## src/rtl/alu_issue_sequencer_pkg.sv

```systemverilog
// Shared definitions for the ALU issue sequencer: opcodes, condition
// codes, flag bit positions, FSM states and the instruction word layout.
package alu_issue_sequencer_pkg;

    localparam logic [3:0] OP_ADD  = 4'h0;
    localparam logic [3:0] OP_SUB  = 4'h1;
    localparam logic [3:0] OP_MUL  = 4'h2;
    localparam logic [3:0] OP_AND  = 4'h3;
    localparam logic [3:0] OP_OR   = 4'h4;
    localparam logic [3:0] OP_XOR  = 4'h5;
    localparam logic [3:0] OP_LSR  = 4'h6;
    localparam logic [3:0] OP_LSL  = 4'h7;
    localparam logic [3:0] OP_ROR  = 4'h8;
    localparam logic [3:0] OP_MOV  = 4'h9;
    localparam logic [3:0] OP_MOVN = 4'hA;
    localparam logic [3:0] OP_CMP  = 4'hB;

    localparam logic [3:0] CC_AL = 4'h0;
    localparam logic [3:0] CC_EQ = 4'h1;
    localparam logic [3:0] CC_GT = 4'h2;
    localparam logic [3:0] CC_LT = 4'h3;
    localparam logic [3:0] CC_GE = 4'h4;
    localparam logic [3:0] CC_LE = 4'h5;
    localparam logic [3:0] CC_HI = 4'h6;
    localparam logic [3:0] CC_CC = 4'h7;
    localparam logic [3:0] CC_CS = 4'h8;

    localparam int FLG_N = 3;
    localparam int FLG_Z = 2;
    localparam int FLG_C = 1;
    localparam int FLG_V = 0;

    typedef enum logic [1:0] {
        ST_IDLE   = 2'd0,
        ST_DECODE = 2'd1,
        ST_EXEC   = 2'd2,
        ST_WB     = 2'd3
    } state_e;

    typedef struct packed {
        logic [3:0] cond;
        logic [3:0] op;
        logic       s;
        logic [3:0] rd;
        logic [3:0] rn;
        logic [3:0] rm;
        logic [4:0] shamt;
        logic [5:0] rsvd;
    } instr_t;

    function automatic logic op_legal(input logic [3:0] op);
        return op <= OP_CMP;
    endfunction

    // Shifts and CMP always set flags; moves never do, even with S=1.
    function automatic logic op_upd_flags(input logic [3:0] op,
                                          input logic       s);
        logic is_mov;
        logic forced;
        is_mov = (op == OP_MOV) || (op == OP_MOVN);
        forced = (op == OP_LSR) || (op == OP_LSL) ||
                 (op == OP_ROR) || (op == OP_CMP);
        return !is_mov && (s || forced);
    endfunction

endpackage

```

## src/rtl/alu_issue_sequencer_cond_eval.sv

```systemverilog
// Condition-code evaluator: cond_i against flags_i {N,Z,C,V} -> pass_o.
// Purely combinational; codes 1001-1111 never pass.
module alu_cond_eval
    import alu_issue_sequencer_pkg::*;
(
    input  logic [3:0] cond_i,
    input  logic [3:0] flags_i,
    output logic       pass_o
);

    logic n;
    logic z;
    logic c;
    logic v;

    assign n = flags_i[FLG_N];
    assign z = flags_i[FLG_Z];
    assign c = flags_i[FLG_C];
    assign v = flags_i[FLG_V];

    always_comb begin
        pass_o = 1'b0;
        case (cond_i)
            CC_AL:   pass_o = 1'b1;
            CC_EQ:   pass_o = z;
            CC_GT:   pass_o = !z && (n == v);
            CC_LT:   pass_o = (n != v);
            CC_GE:   pass_o = (n == v);
            CC_LE:   pass_o = z || (n != v);
            CC_HI:   pass_o = c && !z;
            CC_CC:   pass_o = !c;
            CC_CS:   pass_o = c;
            default: pass_o = 1'b0;
        endcase
    end

endmodule

```

## src/rtl/alu_issue_sequencer.sv

```systemverilog
// Issue sequencer for the master ALU: accepts an instruction, reads the
// register file, holds operands on the ALU, then writes result/NZCV back.
// Ports: instr_* handshake in, rf_* register-file side, alu_* to/from the
// combinational ALU, flags (architectural NZCV), done/illegal retire pulses.
module alu_issue_sequencer
    import alu_issue_sequencer_pkg::*;
#(
    parameter int EXEC_CYCLES = 1,
    parameter int NREG        = 16
) (
    input  logic        clk,
    input  logic        reset_n,
    input  logic        instr_valid,
    input  logic [31:0] instr_data,
    output logic        instr_ready,
    output logic [3:0]  rf_raddr1,
    output logic [3:0]  rf_raddr2,
    input  logic [31:0] rf_rdata1,
    input  logic [31:0] rf_rdata2,
    output logic        rf_we,
    output logic [3:0]  rf_waddr,
    output logic [31:0] rf_wdata,
    output logic [31:0] alu_reg1,
    output logic [31:0] alu_reg2,
    output logic [4:0]  alu_iv_shft,
    output logic [15:0] alu_iv_mov,
    output logic [3:0]  alu_opcode,
    output logic [3:0]  alu_cond,
    output logic        alu_s,
    output logic [3:0]  alu_flag,
    input  logic [31:0] alu_result,
    input  logic [3:0]  alu_new_flag,
    output logic [3:0]  flags,
    output logic        done,
    output logic        illegal
);

    localparam int CW = (EXEC_CYCLES > 1) ? $clog2(EXEC_CYCLES) : 1;
    localparam logic [CW-1:0] CNT_LOAD = CW'(EXEC_CYCLES - 1);

    state_e      state_q, state_d;
    instr_t      instr_q, instr_d;
    logic [31:0] reg1_q, reg1_d;
    logic [31:0] reg2_q, reg2_d;
    logic        pass_q, pass_d;
    logic [CW-1:0] cnt_q, cnt_d;
    logic [31:0] res_q, res_d;
    logic [3:0]  nflg_q, nflg_d;
    logic [3:0]  flags_q, flags_d;

    logic [31:0] instr_raw;
    logic        cond_pass;
    logic        legal;
    logic        commit;
    logic        rd_ok;

    alu_cond_eval u_cond (
        .cond_i  (instr_q.cond),
        .flags_i (flags_q),
        .pass_o  (cond_pass)
    );

    assign instr_raw = instr_q;
    assign legal     = op_legal(instr_q.op);
    assign commit    = pass_q && legal;
    // Writes to addresses beyond the populated register file are dropped.
    assign rd_ok     = ({28'd0, instr_q.rd} < 32'(NREG));

    always_comb begin
        state_d     = state_q;
        instr_d     = instr_q;
        reg1_d      = reg1_q;
        reg2_d      = reg2_q;
        pass_d      = pass_q;
        cnt_d       = cnt_q;
        res_d       = res_q;
        nflg_d      = nflg_q;
        flags_d     = flags_q;
        instr_ready = 1'b0;
        rf_we       = 1'b0;
        done        = 1'b0;
        illegal     = 1'b0;
        unique case (state_q)
            ST_IDLE: begin
                instr_ready = 1'b1;
                if (instr_valid) begin
                    instr_d = instr_t'(instr_data);
                    state_d = ST_DECODE;
                end
            end
            ST_DECODE: begin
                reg1_d  = rf_rdata1;
                reg2_d  = rf_rdata2;
                // Condition is judged against flags as they stand now.
                pass_d  = cond_pass;
                cnt_d   = CNT_LOAD;
                state_d = ST_EXEC;
            end
            ST_EXEC: begin
                if (cnt_q == '0) begin
                    res_d   = alu_result;
                    nflg_d  = alu_new_flag;
                    state_d = ST_WB;
                end else begin
                    cnt_d = cnt_q - CW'(1);
                end
            end
            ST_WB: begin
                done    = 1'b1;
                illegal = !legal;
                if (commit) begin
                    rf_we = (instr_q.op != OP_CMP) && rd_ok;
                    if (op_upd_flags(instr_q.op, instr_q.s)) begin
                        flags_d = nflg_q;
                    end
                end
                state_d = ST_IDLE;
            end
            default: state_d = ST_IDLE;
        endcase
    end

    always_ff @(posedge clk) begin
        if (!reset_n) begin
            state_q <= ST_IDLE;
            instr_q <= '0;
            reg1_q  <= '0;
            reg2_q  <= '0;
            pass_q  <= 1'b0;
            cnt_q   <= '0;
            res_q   <= '0;
            nflg_q  <= '0;
            flags_q <= '0;
        end else begin
            state_q <= state_d;
            instr_q <= instr_d;
            reg1_q  <= reg1_d;
            reg2_q  <= reg2_d;
            pass_q  <= pass_d;
            cnt_q   <= cnt_d;
            res_q   <= res_d;
            nflg_q  <= nflg_d;
            flags_q <= flags_d;
        end
    end

    assign rf_raddr1   = instr_q.rn;
    assign rf_raddr2   = instr_q.rm;
    assign rf_waddr    = instr_q.rd;
    assign rf_wdata    = res_q;
    assign alu_reg1    = reg1_q;
    assign alu_reg2    = reg2_q;
    assign alu_iv_shft = instr_q.shamt;
    assign alu_iv_mov  = instr_raw[15:0];
    assign alu_opcode  = instr_q.op;
    // The ALU always computes; conditional gating happens here.
    assign alu_cond    = 4'b0000;
    assign alu_s       = instr_q.s || (instr_q.op == OP_CMP);
    assign alu_flag    = flags_q;
    assign flags       = flags_q;

endmodule

```

## config.mk

```make
export PLATFORM = asap7
export DESIGN_NAME = alu_issue_sequencer
export DESIGN_NICKNAME = d
export VERILOG_FILES = /design/src/rtl/alu_issue_sequencer_pkg.sv /design/src/rtl/alu_issue_sequencer_cond_eval.sv /design/src/rtl/alu_issue_sequencer.sv
export SDC_FILE = /design/constraint.sdc
export NUM_CORES = 1
export LEC_CHECK = 0
export ABC_AREA = 1
export BUFFER_PORTS_ARGS = -buffer_cell BUFx2_ASAP7_75t_R
export CAP_MARGIN = 20
export CORE_UTILIZATION = 35
export CORNER = TC
export DETAILED_ROUTE_END_ITERATION = 10
export PLACE_DENSITY = 0.69
export SKIP_CTS_REPAIR_TIMING = 1
export SYNTH_ARGS = -nofsm -noshare
export SYNTH_HDL_FRONTEND = slang
export SYNTH_SLANG_ARGS = --single-unit
```

## constraint.sdc

```tcl
# times in ps, capacitances in fF
create_clock -name clk -period 284 [get_ports clk]
set_input_delay 0 -clock clk [delete_from_list [all_inputs] [get_ports clk]]
set_output_delay 0 -clock clk [all_outputs]
set_load 3 [all_outputs]
```

# --- Word level (Yosys, flattened, before mapping) ---
# Cells that the tools add are included.
word_totals:
  reg_bits: 140
  latchBits: 0
  ramBits: 0
  romBits: 0
  inputBits: 135
  out_inout_bits: 150
  n_memories: 0
classes:
  addsub: 1
  n_mul: 0
  div: 0
  order_cmp: 1
  eq_ne: 22
  n_shift: 0
  muxes: 11
  bitwise_logic: 1
  reduce_logical: 22
op_table:
  columns: ["cell", "n"]
  rows:
  - ["$eq 4x3->1 const B", 6]
  - ["$eq 4x4->1 const B", 5]
  - ["$pmux 1 s9", 1]
  - ["$eq 4x2->1 const B", 2]
  - ["$pmux 2 s4", 1]
  - ["$logic_or 1x1->1", 7]
  - ["$mux 1", 6]
  - ["$reduce_and 2->1", 3]
  - ["$eq 2x2->1 const B", 2]
  - ["$eq 4x1->1 const B", 1]
  - ["$le 4x4->1 const B", 1]
  - ["$logic_and 1x1->1", 4]
  - ["$logic_not 1->1", 4]
  - ["$logic_not 4->1", 1]
  - ["$mux 2", 2]
  - ["$ne 2x2->1 const B", 2]
  - ["$ne 4x4->1 const B", 1]
  - ["$reduce_and 3->1", 1]
  - ["$eq 2x1->1 const B", 1]
  - ["$logic_not 2->1", 1]
  - ["$pmux 1 s2", 1]
  - ["$reduce_bool 2->1", 1]
  - ["$eq 1x1->1", 1]
  - ["$ne 1x1->1", 1]
  - ["2 further kinds", 2]

# --- Longest topological paths before layout ---
# Gate-level depths: netlist of the first run.
logic_depth:
  depth_word: 7
  mapped_depth: 7
  depth_no_buf: 7

# --- Cells and area by module ---
# From an unflattened synthesis of the first run, not the netlist that was laid out.
unflattened:
  hier_cells: 723
  area_unflattened_um2: 88.894
by_module_without_submodules:
  columns: ["mod", "instances", "cells_each", "area_each_um2", "seq_area_each_um2"]
  rows:
  - ["alu_issue_sequencer", 1, 699, 86.561, 40.532]
  - ["alu_cond_eval", 1, 24, 2.333, 0.000]

# --- Worst setup path after synthesis of the first run ---
# Ideal clock, no wire load.
synth_timing:
  path_type: "flip-flop to flip-flop"
  start: "register state_q[0]"
  end: "register flags_q[0], in the netlist alu_flag[0]"
  setup_ps: 20.4
  arrival_ps: 199.8
  setup_slack_ps: 63.8
  path_stages_with_launch: 6
  synth_period_minus_slack_ps: 220.2
  path_cell_list: "DFFHQNx1 -> NOR2x2 -> AND3x4 -> OAI21x1 -> AND2x2 -> NOR2x2"
synth_between:
  elab_chain_cells: 2
synth_lines:
  columns: ["element", "line", "text"]
  rows:
  - ["from (decl)", "alu_issue_sequencer.sv:41", "state_e state_q, state_d;"]
  - ["from (signal assigned)", "alu_issue_sequencer.sv:135", "state_q <= state_d;"]
  - ["$eq 2x2->1", "alu_issue_sequencer.sv:83", "unique case (state_q)"]
  - ["$reduce_and 3->1 (no source line)", null, null]
  - ["to (signal assigned)", "alu_issue_sequencer.sv:143", "flags_q <= flags_d;"]
  - ["to (decl)", "alu_issue_sequencer.sv:49", "logic [3:0] flags_q, flags_d;"]
# Every way passes these cells.
# A chain may end at the register's enable or synchronous reset.

# --- Worst setup path after layout of the first run ---
layout_timing:
  start: "register instr_q (netlist bit alu_opcode[3])"
  end: "output port rf_we"
layout_between:
  elab_chain_cells: 4
  elab_cells_between_ends: 5
  classes_between: "order compare: 1; eq/ne: 1; mux: 2; reduce/logical: 1"
layout_lines:
  columns: ["element", "line", "text"]
  rows:
  - ["from (decl)", "alu_issue_sequencer.sv:42", "instr_t instr_q, instr_d;"]
  - ["from (signal assigned)", "alu_issue_sequencer.sv:136", "instr_q <= instr_d;"]
  - ["$le 4x4->1", "alu_issue_sequencer_pkg.sv:52", "return op <= OP_CMP;"]
  - ["$logic_and 1x1->1", "alu_issue_sequencer.sv:65", "assign commit = pass_q && legal;"]
  - ["$mux 1 *", "alu_issue_sequencer.sv:111", "if (commit) begin"]
  - ["$mux 1 *", "alu_issue_sequencer.sv:83", null]
  - ["to (decl)", "alu_issue_sequencer.sv:20", "output logic rf_we,"]
# Mark *: on every way between the ends. The rest lies on a longest branch, timed or not.

==> results of run 1 <==
## per-stage QoR
step	utilization [%]	setup slack, ps
finish	51.6	14.5
global route	51.6	3.32
CTS	45.2	11.2
floorplan	-	63.8
global placement	42.9	48.7
detailed placement	42.9	46.2
## flip-flops by register name (all words and copies together) (netlist names), 4 cells and up
signal	flops
alu_flag	4
alu_iv_mov	6
alu_iv_shft	5
alu_opcode	4
alu_reg1	32
alu_reg2	32
instr_q	5
nflg_q	4
rf_raddr1	4
rf_raddr2	4
rf_waddr	4
rf_wdata	32
## worst reg2reg max path, stage by stage, from the launching register on
cell and delay [ps]:
DFFHQNx1 69, INVx2 24, NOR2x2 18, INVx2 38
BUFx6f 37, OA21x2 38, BUFx2 17
## worst max path at each step
| stage | from | endpoint | slack, ps |
|---|---|---|---|
| final | alu_opcode[3] | rf_we | 15 |
| after global placement | state_q[0] | alu_iv_shft[3] | 49 |
| after global routing | alu_opcode[3] | rf_we | 3 |
| after floorplan | state_q[0] | alu_flag[0] | 64 |
| after detailed placement | state_q[0] | rf_raddr2[1] | 46 |
| after CTS | alu_opcode[3] | rf_we | 11 |
## cell usage in the layout, fill, tap and decap left out, drive strengths merged
| cell type | synthesis | layout |
|---|---|---|
| INV | 173 | 179 |
| DFFHQN | 139 | 139 |
| NOR2 | 7 | 7 |
| TIELO | 1 | 4 |
| OR3 | 1 | 1 |
| BUF | 88 | 533 |
| AND3 | 3 | 3 |
| OA21 | 201 | 201 |
| NAND2 | 46 | 46 |
| OAI22 | 1 | 1 |
| OA211 | 33 | 33 |
| AOI21 | 5 | 5 |
| OAI21 | 9 | 9 |
| AND2 | 8 | 8 |
| XNOR2 | 2 | 2 |
## layout make-up
| type | count | area (µm²) | area share (%) |
|---|---|---|---|
| flip-flops and latches | 139 | 40.5 | 31.6 |
| multi-input cells | 316 | 32.8 | 25.6 |
| clock buffers | 25 | 5.21 | 4.06 |
| inverters | 173 | 7.73 | 6.03 |
| clock inverters | 6 | 0.496 | 0.387 |
| repair buffers | 508 | 37.9 | 29.5 |
| well taps | 116 | 3.38 | 2.64 |
| tie cells | 4 | 0.175 | 0.137 |
## routing by layer
metal  vias to the layer above  part of all wire [%]
M7                           -                     0
M6                           0                     0
M5                           2                   5.8
M4                         151                    14
M3                         511                    44
M2                        3846                    36
M1                        3066                     -
## power groups by stage
| stage | logic, mW | clock network (mW) | registers [mW] |
|---|---|---|---|
| 5_1_grt | 0.426 | 0.652 | 0.675 |
| 3_5_place_dp | 0.347 | 0 | 0.692 |
| 2_1_floorplan | 0.267 | 0 | 0.690 |
| 3_3_place_gp | 0.345 | 0 | 0.691 |
| 4_1_cts | 0.348 | 0.635 | 0.674 |
| 6_report | 0.408 | 0.627 | 0.674 |
## Yosys cell counts, drive strengths merged
library cell  count  area share (%)
TIELO             1           0.049
NAND2            46             4.7
OR3               1           0.099
AOI21             5            0.66
NOR2              7             1.1
AND2              8            0.86
OA211            33             4.3
OAI22             1            0.16
INV             173             8.7
OA21            201              23
XNOR2             2            0.36
OAI21             9             1.2
DFFHQN          139              46
AND3              3            0.43
BUF              88             8.4
## kinds of logic (layout without fill, tap and decap cells)
| kind of cell | after synthesis | count (layout) | synth area share (%) |
|---|---|---|---|
| flops | 139 | 139 | 45.8 |
| other cells | 1 | 4 | 0.0494 |
| simple gates | 65 | 65 | 7.15 |
| buf+inv | 261 | 712 | 17.1 |
| compound gates | 249 | 249 | 29.5 |
| xor+xnor | 2 | 2 | 0.362 |
==> results_dict.tcl, run 1 <==
set metrics [dict create \
    status "finished, violations left" \
    die_area_um2 320 \
    r2r_slack_ps 30 \
    track_usage_pct 7.46 \
    design_area_um2 128 \
    hp-class "primary input to register" \
    powerDensity_nw_per_um2 13300 \
    drtIter0Drc 101 \
    wire_per_inst_um 1.77 \
    syn_inst 717 \
    post-route-period-util_pct 94.9 \
    max_slew.worst_pin.slew_ps 112 \
    clkPwrFrac_pct 36.7 \
    finalNetCount 1294 \
    wl_m4_um 326 \
    ys_ff_latch 139 \
    grtUsagem4_pct 5.60 \
    viasPerCell 5.89 \
    cts_tree "built" \
    switching_share_pct 26.5 \
    grt_use_m2_pct 16.1 \
    reg2regPathDepth 6 \
    ys_types 26 \
    min_from "rf_rdata2[27]" \
    fp.dieH_um 17.9 \
    slew_viol_final 0 \
    cap_violations 0 \
    drive_gt1_share_pct 68.2 \
    critPathMaxFanout 5 \
    initial_core_util_pct 35.6 \
    path_depth 5 \
    cp.arrival_ps 269 \
    core-area_um2 249 \
    crit_chain "INVx5, NAND2x2, OR3x1, AND2x2, BUFx2" \
    grt-ovfl-total 0 \
    num_vias 7576 \
    fin_crit_ps 269 \
    cts_max_level 4 \
    numCtsBuffers 17 \
    max_stage_delay_ps 67 \
    clk_path_buf_depth 2 \
    grt_pass1_wl_um 3070 \
    drc 0 \
    die_x_um 17.9 \
    hold_viol 137 \
    hold_end "alu_reg2[27]" \
    cts_num_sinks 139 \
    cp_top_family "simple AND/OR/NAND/NOR gates" \
    detail-route-antenna-nets 0 \
    syn_area_per_cell_um2 0.123 \
    slew_headroom_pct 64.9 \
    start_kind "register" \
    seqPwrFrac_pct 39.4 \
    clk_latency_ps 83 \
    gp_congestion 0.553 \
    firstDrtPassIters 3 \
    layoutNonFillerInstCount 1287 \
    grt_pass1_vias 6195 \
    rsz0062_at_grt "false" \
    n_antenna_cell 0 \
    hold_depth 2 \
    place_area_um2 107 \
    total_power_mw 1.71 \
    m3_usage_pct 12.2 \
    dp_hpwl_um 1530 \
    cp_num_buf_inv 2 \
    internal_power_mw 1.26 \
    syn2layout_area_growth_pct 44.8 \
    floorplan.rows 58 \
    slowest_stage "DFFHQNx1" \
    clk_pin_slew_ps 15 \
    m3_length_um 995 \
    wl_m2_um 828 \
    syn_area_um2 88.5 \
    drt-total-wl_um 2280 \
    power_frac_comb_pct 23.9 \
    finClkSkew_ps 5.41 \
    final-setup-viol-count 0 \
    leakage_nw 129 \
    r2r-start "state_q[1]" \
    io_pins 285 \
    cts-root-buf "BUFx4" \
    timing.rr.end "alu_reg1[13]" \
    violations "negative hold slack" \
    required_ps 284 \
    max_clock_freq_ghz 3.71 \
    hold_ws_ps -59.6 \
    crit_path_end_kind "output port" \
    place_inst 1040 \
    port_buffers 280 \
    seq_area_frac_synth_pct 45.8 \
    peakVddDrop_v 0.00450 \
    grt_busiest_layer "M2" \
    power_switching_mw 0.453 \
    finalSetupTns_ps 0 \
    critPathKind "register to output port" \
    nFillCells 1233 \
    yosysWarnings 1 \
    grt_max_degree 65 \
]
Power figures use the tool's default switching activity.
==> run 2, diff against run 1 <==
--- a/config.mk
+++ b/config.mk
@@ -15,4 +15,6 @@
 export SKIP_CTS_REPAIR_TIMING = 1
 export SYNTH_ARGS = -nofsm -noshare
 export SYNTH_HDL_FRONTEND = slang
+export SYNTH_HIERARCHICAL = 1
+export SYNTH_MINIMUM_KEEP_SIZE = 0
 export SYNTH_SLANG_ARGS = --single-unit
==> run 2 against run 1 <==
The flow still finishes with violations (negative hold slack). Critical path type is now register to register. Register-to-register slack worse by 22 ps. Synthesized cell count up 0.84%. Cell count up 0.39%. Largest power group unchanged. Clock power down 7.7%. Largest cell class unchanged.
==> results_dict.tcl, run 2 <==
set metrics [dict create \
    status "finished, violations left" \
    violations "negative hold slack" \
    detail-route-antenna-nets 0 \
    cap_violations 0 \
    ys_ff_latch 139 \
    synthTopCellsByArea "DFFHQNx1 46%, OA21x2 23%, INVx1 8.4%" \
    cts_max_level 4 \
    start_kind "register" \
    port_buffers 280 \
    n_antenna_cell 0 \
    grt_max_degree 65 \
    leakage_nw 121 \
    initial_core_util_pct 35.8 \
    max_clock_freq_ghz 3.63 \
    gp_congestion 0.542 \
    cts-root-buf "BUFx4" \
    peakVddDrop_v 0.00432 \
    multi_input_comb_area_um2 32.9 \
    post-route-period-util_pct 97.1 \
    yosysWarnings 33 \
    hold_viol 65 \
    async_flop_share_pct 0 \
    crit_path_end_kind "register" \
    wire_per_inst_um 1.75 \
    grt_pass1_wl_um 3070 \
    reg2regPathDepth 7 \
    final_common_cell "BUFx2" \
    syn_area_per_cell_um2 0.123 \
    layout_common_cells "496 x BUFx2, 202 x OA21x2, 169 x INVx1" \
    powerDensity_nw_per_um2 12900 \
    synthTopCellsByCount "202 x OA21x2, 170 x INVx1, 139 x DFFHQNx1" \
    cp.arrival_ps 345 \
    drt-total-wl_um 2260 \
    clk_pin_slew_ps 16 \
    io_pins 285 \
    cts_tree "built" \
    cts_num_sinks 139 \
    finalSetupTns_ps 0 \
    critPathMaxFanout 23 \
    critPathKind "register to register" \
    hold_ws_ps -44.6 \
    seq_area_frac_synth_pct 45.6 \
    numCtsBuffers 17 \
    finClkSkew_ps 4.86 \
    yosys.cell_count.top_type "OA21x2" \
    rsz0062_at_grt "false" \
    drc 0 \
    die_area_um2 322 \
    post-place-ws_ps 43.4 \
    seq_area_um2 40.5 \
    floorplan.rows 58 \
    nFillCells 1217 \
    hold_depth 3 \
    num_vias 7506 \
    drtIter0Drc 107 \
    ys_types 24 \
    grt_pass1_vias 6230 \
    yosysTopAreaCellShare_pct 45.6 \
    drive_gt1_share_pct 67.8 \
    layoutNonFillerInstCount 1292 \
    total_power_mw 1.65 \
    fin_ws_ps 8.21 \
    finalNetCount 1298 \
    grt-ovfl-total 0 \
    syn2layout_area_growth_pct 43.5 \
    syn_inst 723 \
    die_x_um 17.9 \
    clk_path_buf_depth 2 \
    fin_crit_ps 276 \
    hp-class "primary input to register" \
    synth_top_cell_by_area "DFFHQNx1" \
    slew_viol_final 0 \
    final-setup-viol-count 0 \
    dp_hpwl_um 1530 \
    slew_headroom_pct 58.4 \
    core-area_um2 249 \
    clk_latency_ps 83 \
    synth_flop_cell "DFFHQNx1" \
    place_inst 1043 \
    syn_area_um2 88.9 \
    max_slew.worst_pin.slew_ps 133 \
    track_usage_pct 7.47 \
    required_ps 353 \
    viasPerCell 5.81 \
    firstDrtPassIters 3 \
    fp.dieH_um 17.9 \
]
run 2: changes by cell type after synthesis, sizes merged, moves of 2 or more:
cell / change
INV: +4
NOR2: +3
OAI21: +3
AND2: -2
AOI21: -2
XNOR2: -2
run 2: worst max-delay path, stage by stage (launching register included):
cell,delay (ps)
DFFHQNx1,73
INVx2,22
NAND2x2,25
BUFx3,44
OA21x2,34
BUFx2,18
OA21x2,21
BUFx2,18
run 2: final timing paths:
check / from / slack [ps] / to
worst max register to register: state_q[0] / 8 / alu_reg1[15]
worst min-delay path: rf_rdata2[29] / -45 / alu_reg2[29]
worst min register to register: nflg_q[2] / 66 / alu_flag[2]
worst max-delay path: state_q[0] / 8 / alu_reg1[15]
run 2: per-layer routing:
| metal | share of wire [%] | routed length, µm | up-vias | global-route usage, % |
|---|---|---|---|---|
| M5 | 7.7 | 173 | 0 | 4.39 |
| M7 | 0 | 0 | - | 0 |
| M3 | 47 | 1070 | 435 | 13.4 |
| M1 | - | - | 3079 | - |
| M6 | 0 | 0 | 0 | 0 |
| M4 | 9.9 | 224 | 185 | 4.29 |
| M2 | 35 | 788 | 3807 | 15.1 |
run 2: kinds of logic after synthesis:
group / synth area share, %
AOI/OAI and AO/OA: 29.8
xor gates and xnor gates: 0.197
buffers and inverters: 17.4
other: 0.0492
and+or+nand+nor: 7.00
DFF: 45.6
run 2: through the flow:
stage	utilization, %	hold WS, ps	area, µm²
5_1_grt	51.3	-48.9	128
2_1_floorplan	-	19.1	89.0
4_1_cts	44.9	-51.0	112
3_5_place_dp	42.8	38.2	106
3_3_place_gp	42.8	38.2	106
6_report	51.3	-44.6	128
run 2: cell type report:
class / count / share of cell area, %
Sequential cell: 139 / 31.8
Timing Repair Buffer: 506 / 29.3
Multi-Input combinational cell: 318 / 25.8
Inverter: 177 / 6.23
Clock buffer: 23 / 3.39
Tap cell: 116 / 2.65
Clock inverter: 9 / 0.720
Tie cell: 4 / 0.137
run 2: power by group:
part / internal [mW] / switching (mW)
registers: 0.655 / 0.0179
logic: 0.203 / 0.195
clock network: 0.328 / 0.251
total: 1.19 / 0.464
==> run 3, diff against run 2 <==
==> constraint.sdc (replaced) <==
# times in ps, capacitances in fF
create_clock -name clk -period 284 [get_ports clk]
set_input_delay 28.4 -clock clk [delete_from_list [all_inputs] [get_ports clk]]
set_output_delay 28.4 -clock clk [all_outputs]
set_load 3 [all_outputs]
==> run 3 against run 2 <==
The run still ends with negative hold slack unresolved. Die area did not move. Utilization up 0.47 points. Sequential power about the same. First-iteration DRC count is 19% lower. Count of clock-buffer cells in the layout up 3. Sequential share of layout area decreased by 0.28 points. Clock skew is 0.094 ps lower. Design area up 0.93%. Via count grew 1.5%. Clock power up 2%. Critical endpoint is now rf_we. Register-to-register slack better by 26 ps. Routed wire length up 1.0%. Largest power group unchanged.
==> results_dict.tcl, run 3 (same netlist as run 2, synthesis figures left out) <==
set metrics [dict create \
    status "finished, violations left" \
    violations "negative hold slack" \
    start_kind "register" \
    dp_hpwl_um 1520 \
    slew_headroom_pct 60.9 \
    grt_max_degree 65 \
    crit_chain "INVx2, NAND2x2, NOR3x1, OA21x2, BUFx3" \
    cap_violations 0 \
    initial_core_util_pct 35.8 \
    wl_m4_um 230 \
    seq_area_um2 40.6 \
    clkPwrFrac_pct 35.5 \
    track_usage_pct 7.46 \
    hp-class "primary input to register" \
    m3_length_um 1090 \
    cp_num_buf_inv 2 \
    max_stage_delay_ps 63 \
    final_common_cell "BUFx2" \
    syn2layout_area_growth_pct 44.8 \
    drt-total-wl_um 2280 \
    port_buffers 280 \
    layoutNonFillerInstCount 1303 \
    power_switching_mw 0.453 \
    viasPerCell 5.85 \
    layout_common_cells "497 x BUFx2, 202 x OA21x2, 169 x INVx1" \
    die_area_um2 322 \
    powerDensity_nw_per_um2 12900 \
    slowest_stage "DFFHQNx1" \
    drtIter0Drc 87 \
    switching_share_pct 27.3 \
    power_frac_comb_pct 24.1 \
    peakVddDrop_v 0.00436 \
    hold_ws_ps -6.38 \
    post-place-ws_ps 50.8 \
    required_ps 256 \
    numCtsBuffers 17 \
    nFillCells 1150 \
    finalSetupTns_ps 0 \
    top_layer "M5" \
    gp_congestion 0.552 \
    hold_depth 4 \
    n_antenna_cell 0 \
    cts-root-buf "BUFx4" \
    clk_pin_slew_ps 16 \
    fin_crit_ps 273 \
    cts_tree "built" \
    cts_max_level 4 \
    cp.arrival_ps 245 \
    r2r-start "state_q[0]" \
    internal_power_mw 1.21 \
    design_area_um2 129 \
    floorplan.rows 58 \
    max_slew.worst_pin.slew_ps 125 \
    wire_per_inst_um 1.75 \
    cp_top_family "flip-flops" \
    finClkSkew_ps 4.77 \
    place_area_um2 107 \
    critPathKind "register to output port" \
    wl_m2_um 798 \
    cts_num_sinks 139 \
    io_pins 285 \
    firstDrtPassIters 4 \
    critPathMaxFanout 4 \
    clk_latency_ps 83 \
    timing.rr.end "rf_waddr[2]" \
    finalNetCount 1309 \
    max_clock_freq_ghz 3.66 \
    fp.dieH_um 17.9 \
    core-area_um2 249 \
    total_power_mw 1.66 \
    post-route-period-util_pct 96.3 \
    leakage_nw 122 \
    final_util_pct 51.8 \
    reg2regPathDepth 5 \
    grt_pass1_vias 6186 \
    slew_viol_final 0 \
    detail-route-antenna-nets 0 \
    hold_end "rf_waddr[1]" \
    final-setup-viol-count 0 \
    clk_path_buf_depth 2 \
    fin_ws_ps 10.6 \
    die_x_um 17.9 \
    drc 0 \
    place_inst 1045 \
    num_vias 7617 \
    r2r_slack_ps 35 \
    drive_gt1_share_pct 68.2 \
    grt-ovfl-total 0 \
    grt_pass1_wl_um 3080 \
    seqPwrFrac_pct 40.5 \
    min_from "instr_data[20]" \
    hold_viol 23 \
    rsz0062_at_grt "false" \
    multi_input_comb_area_um2 32.9 \
    crit_path_end_kind "output port" \
]
-- run 3: tightest hold or removal path, stage by stage --
cell     delay, ps
BUFx2           15
INVx1            8
NAND2x1          8
OA211x2         31
-- run 3: routing by layer --
| metal | global-route usage (%) | vias to the layer above |
|---|---|---|
| M6 | 0 | 0 |
| M4 | 4.08 | 183 |
| M1 | - | 3101 |
| M2 | 15.0 | 3834 |
| M3 | 13.4 | 499 |
| M5 | 4.64 | 0 |
| M7 | 0 | - |
-- run 3: layout make-up --
type | instances | share of cell area, %
multi-input combinational | 318 | 25.6
tie | 4 | 0.136
tap | 116 | 2.63
clock buffer | 26 | 3.71
timing repair buffer | 517 | 29.8
clock inverter | 6 | 0.430
inverter | 177 | 6.17
sequential | 139 | 31.5
-- run 3: power by group through the flow --
stage / sequential (mW) / clock [mW] / combinational [mW]
after floorplan: 0.689 / 0 / 0.262
after global placement: 0.690 / 0 / 0.338
after detailed placement: 0.690 / 0 / 0.339
after CTS: 0.673 / 0.596 / 0.341
after global routing: 0.672 / 0.614 / 0.416
final: 0.671 / 0.588 / 0.399
-- run 3: how the worst max path moves through the flow --
stage / endpoint / slack (ps) / start / cells after the start
floorplan: alu_flag[0] / 62 / alu_opcode[3] / 5
finish: rf_we / 11 / state_q[0] / 5
CTS: rf_we / -19 / state_q[1] / 5
global placement: alu_flag[3] / 55 / alu_opcode[3] / 5
detailed placement: alu_flag[3] / 51 / alu_opcode[3] / 5
global route: rf_we / 1 / state_q[0] / 5
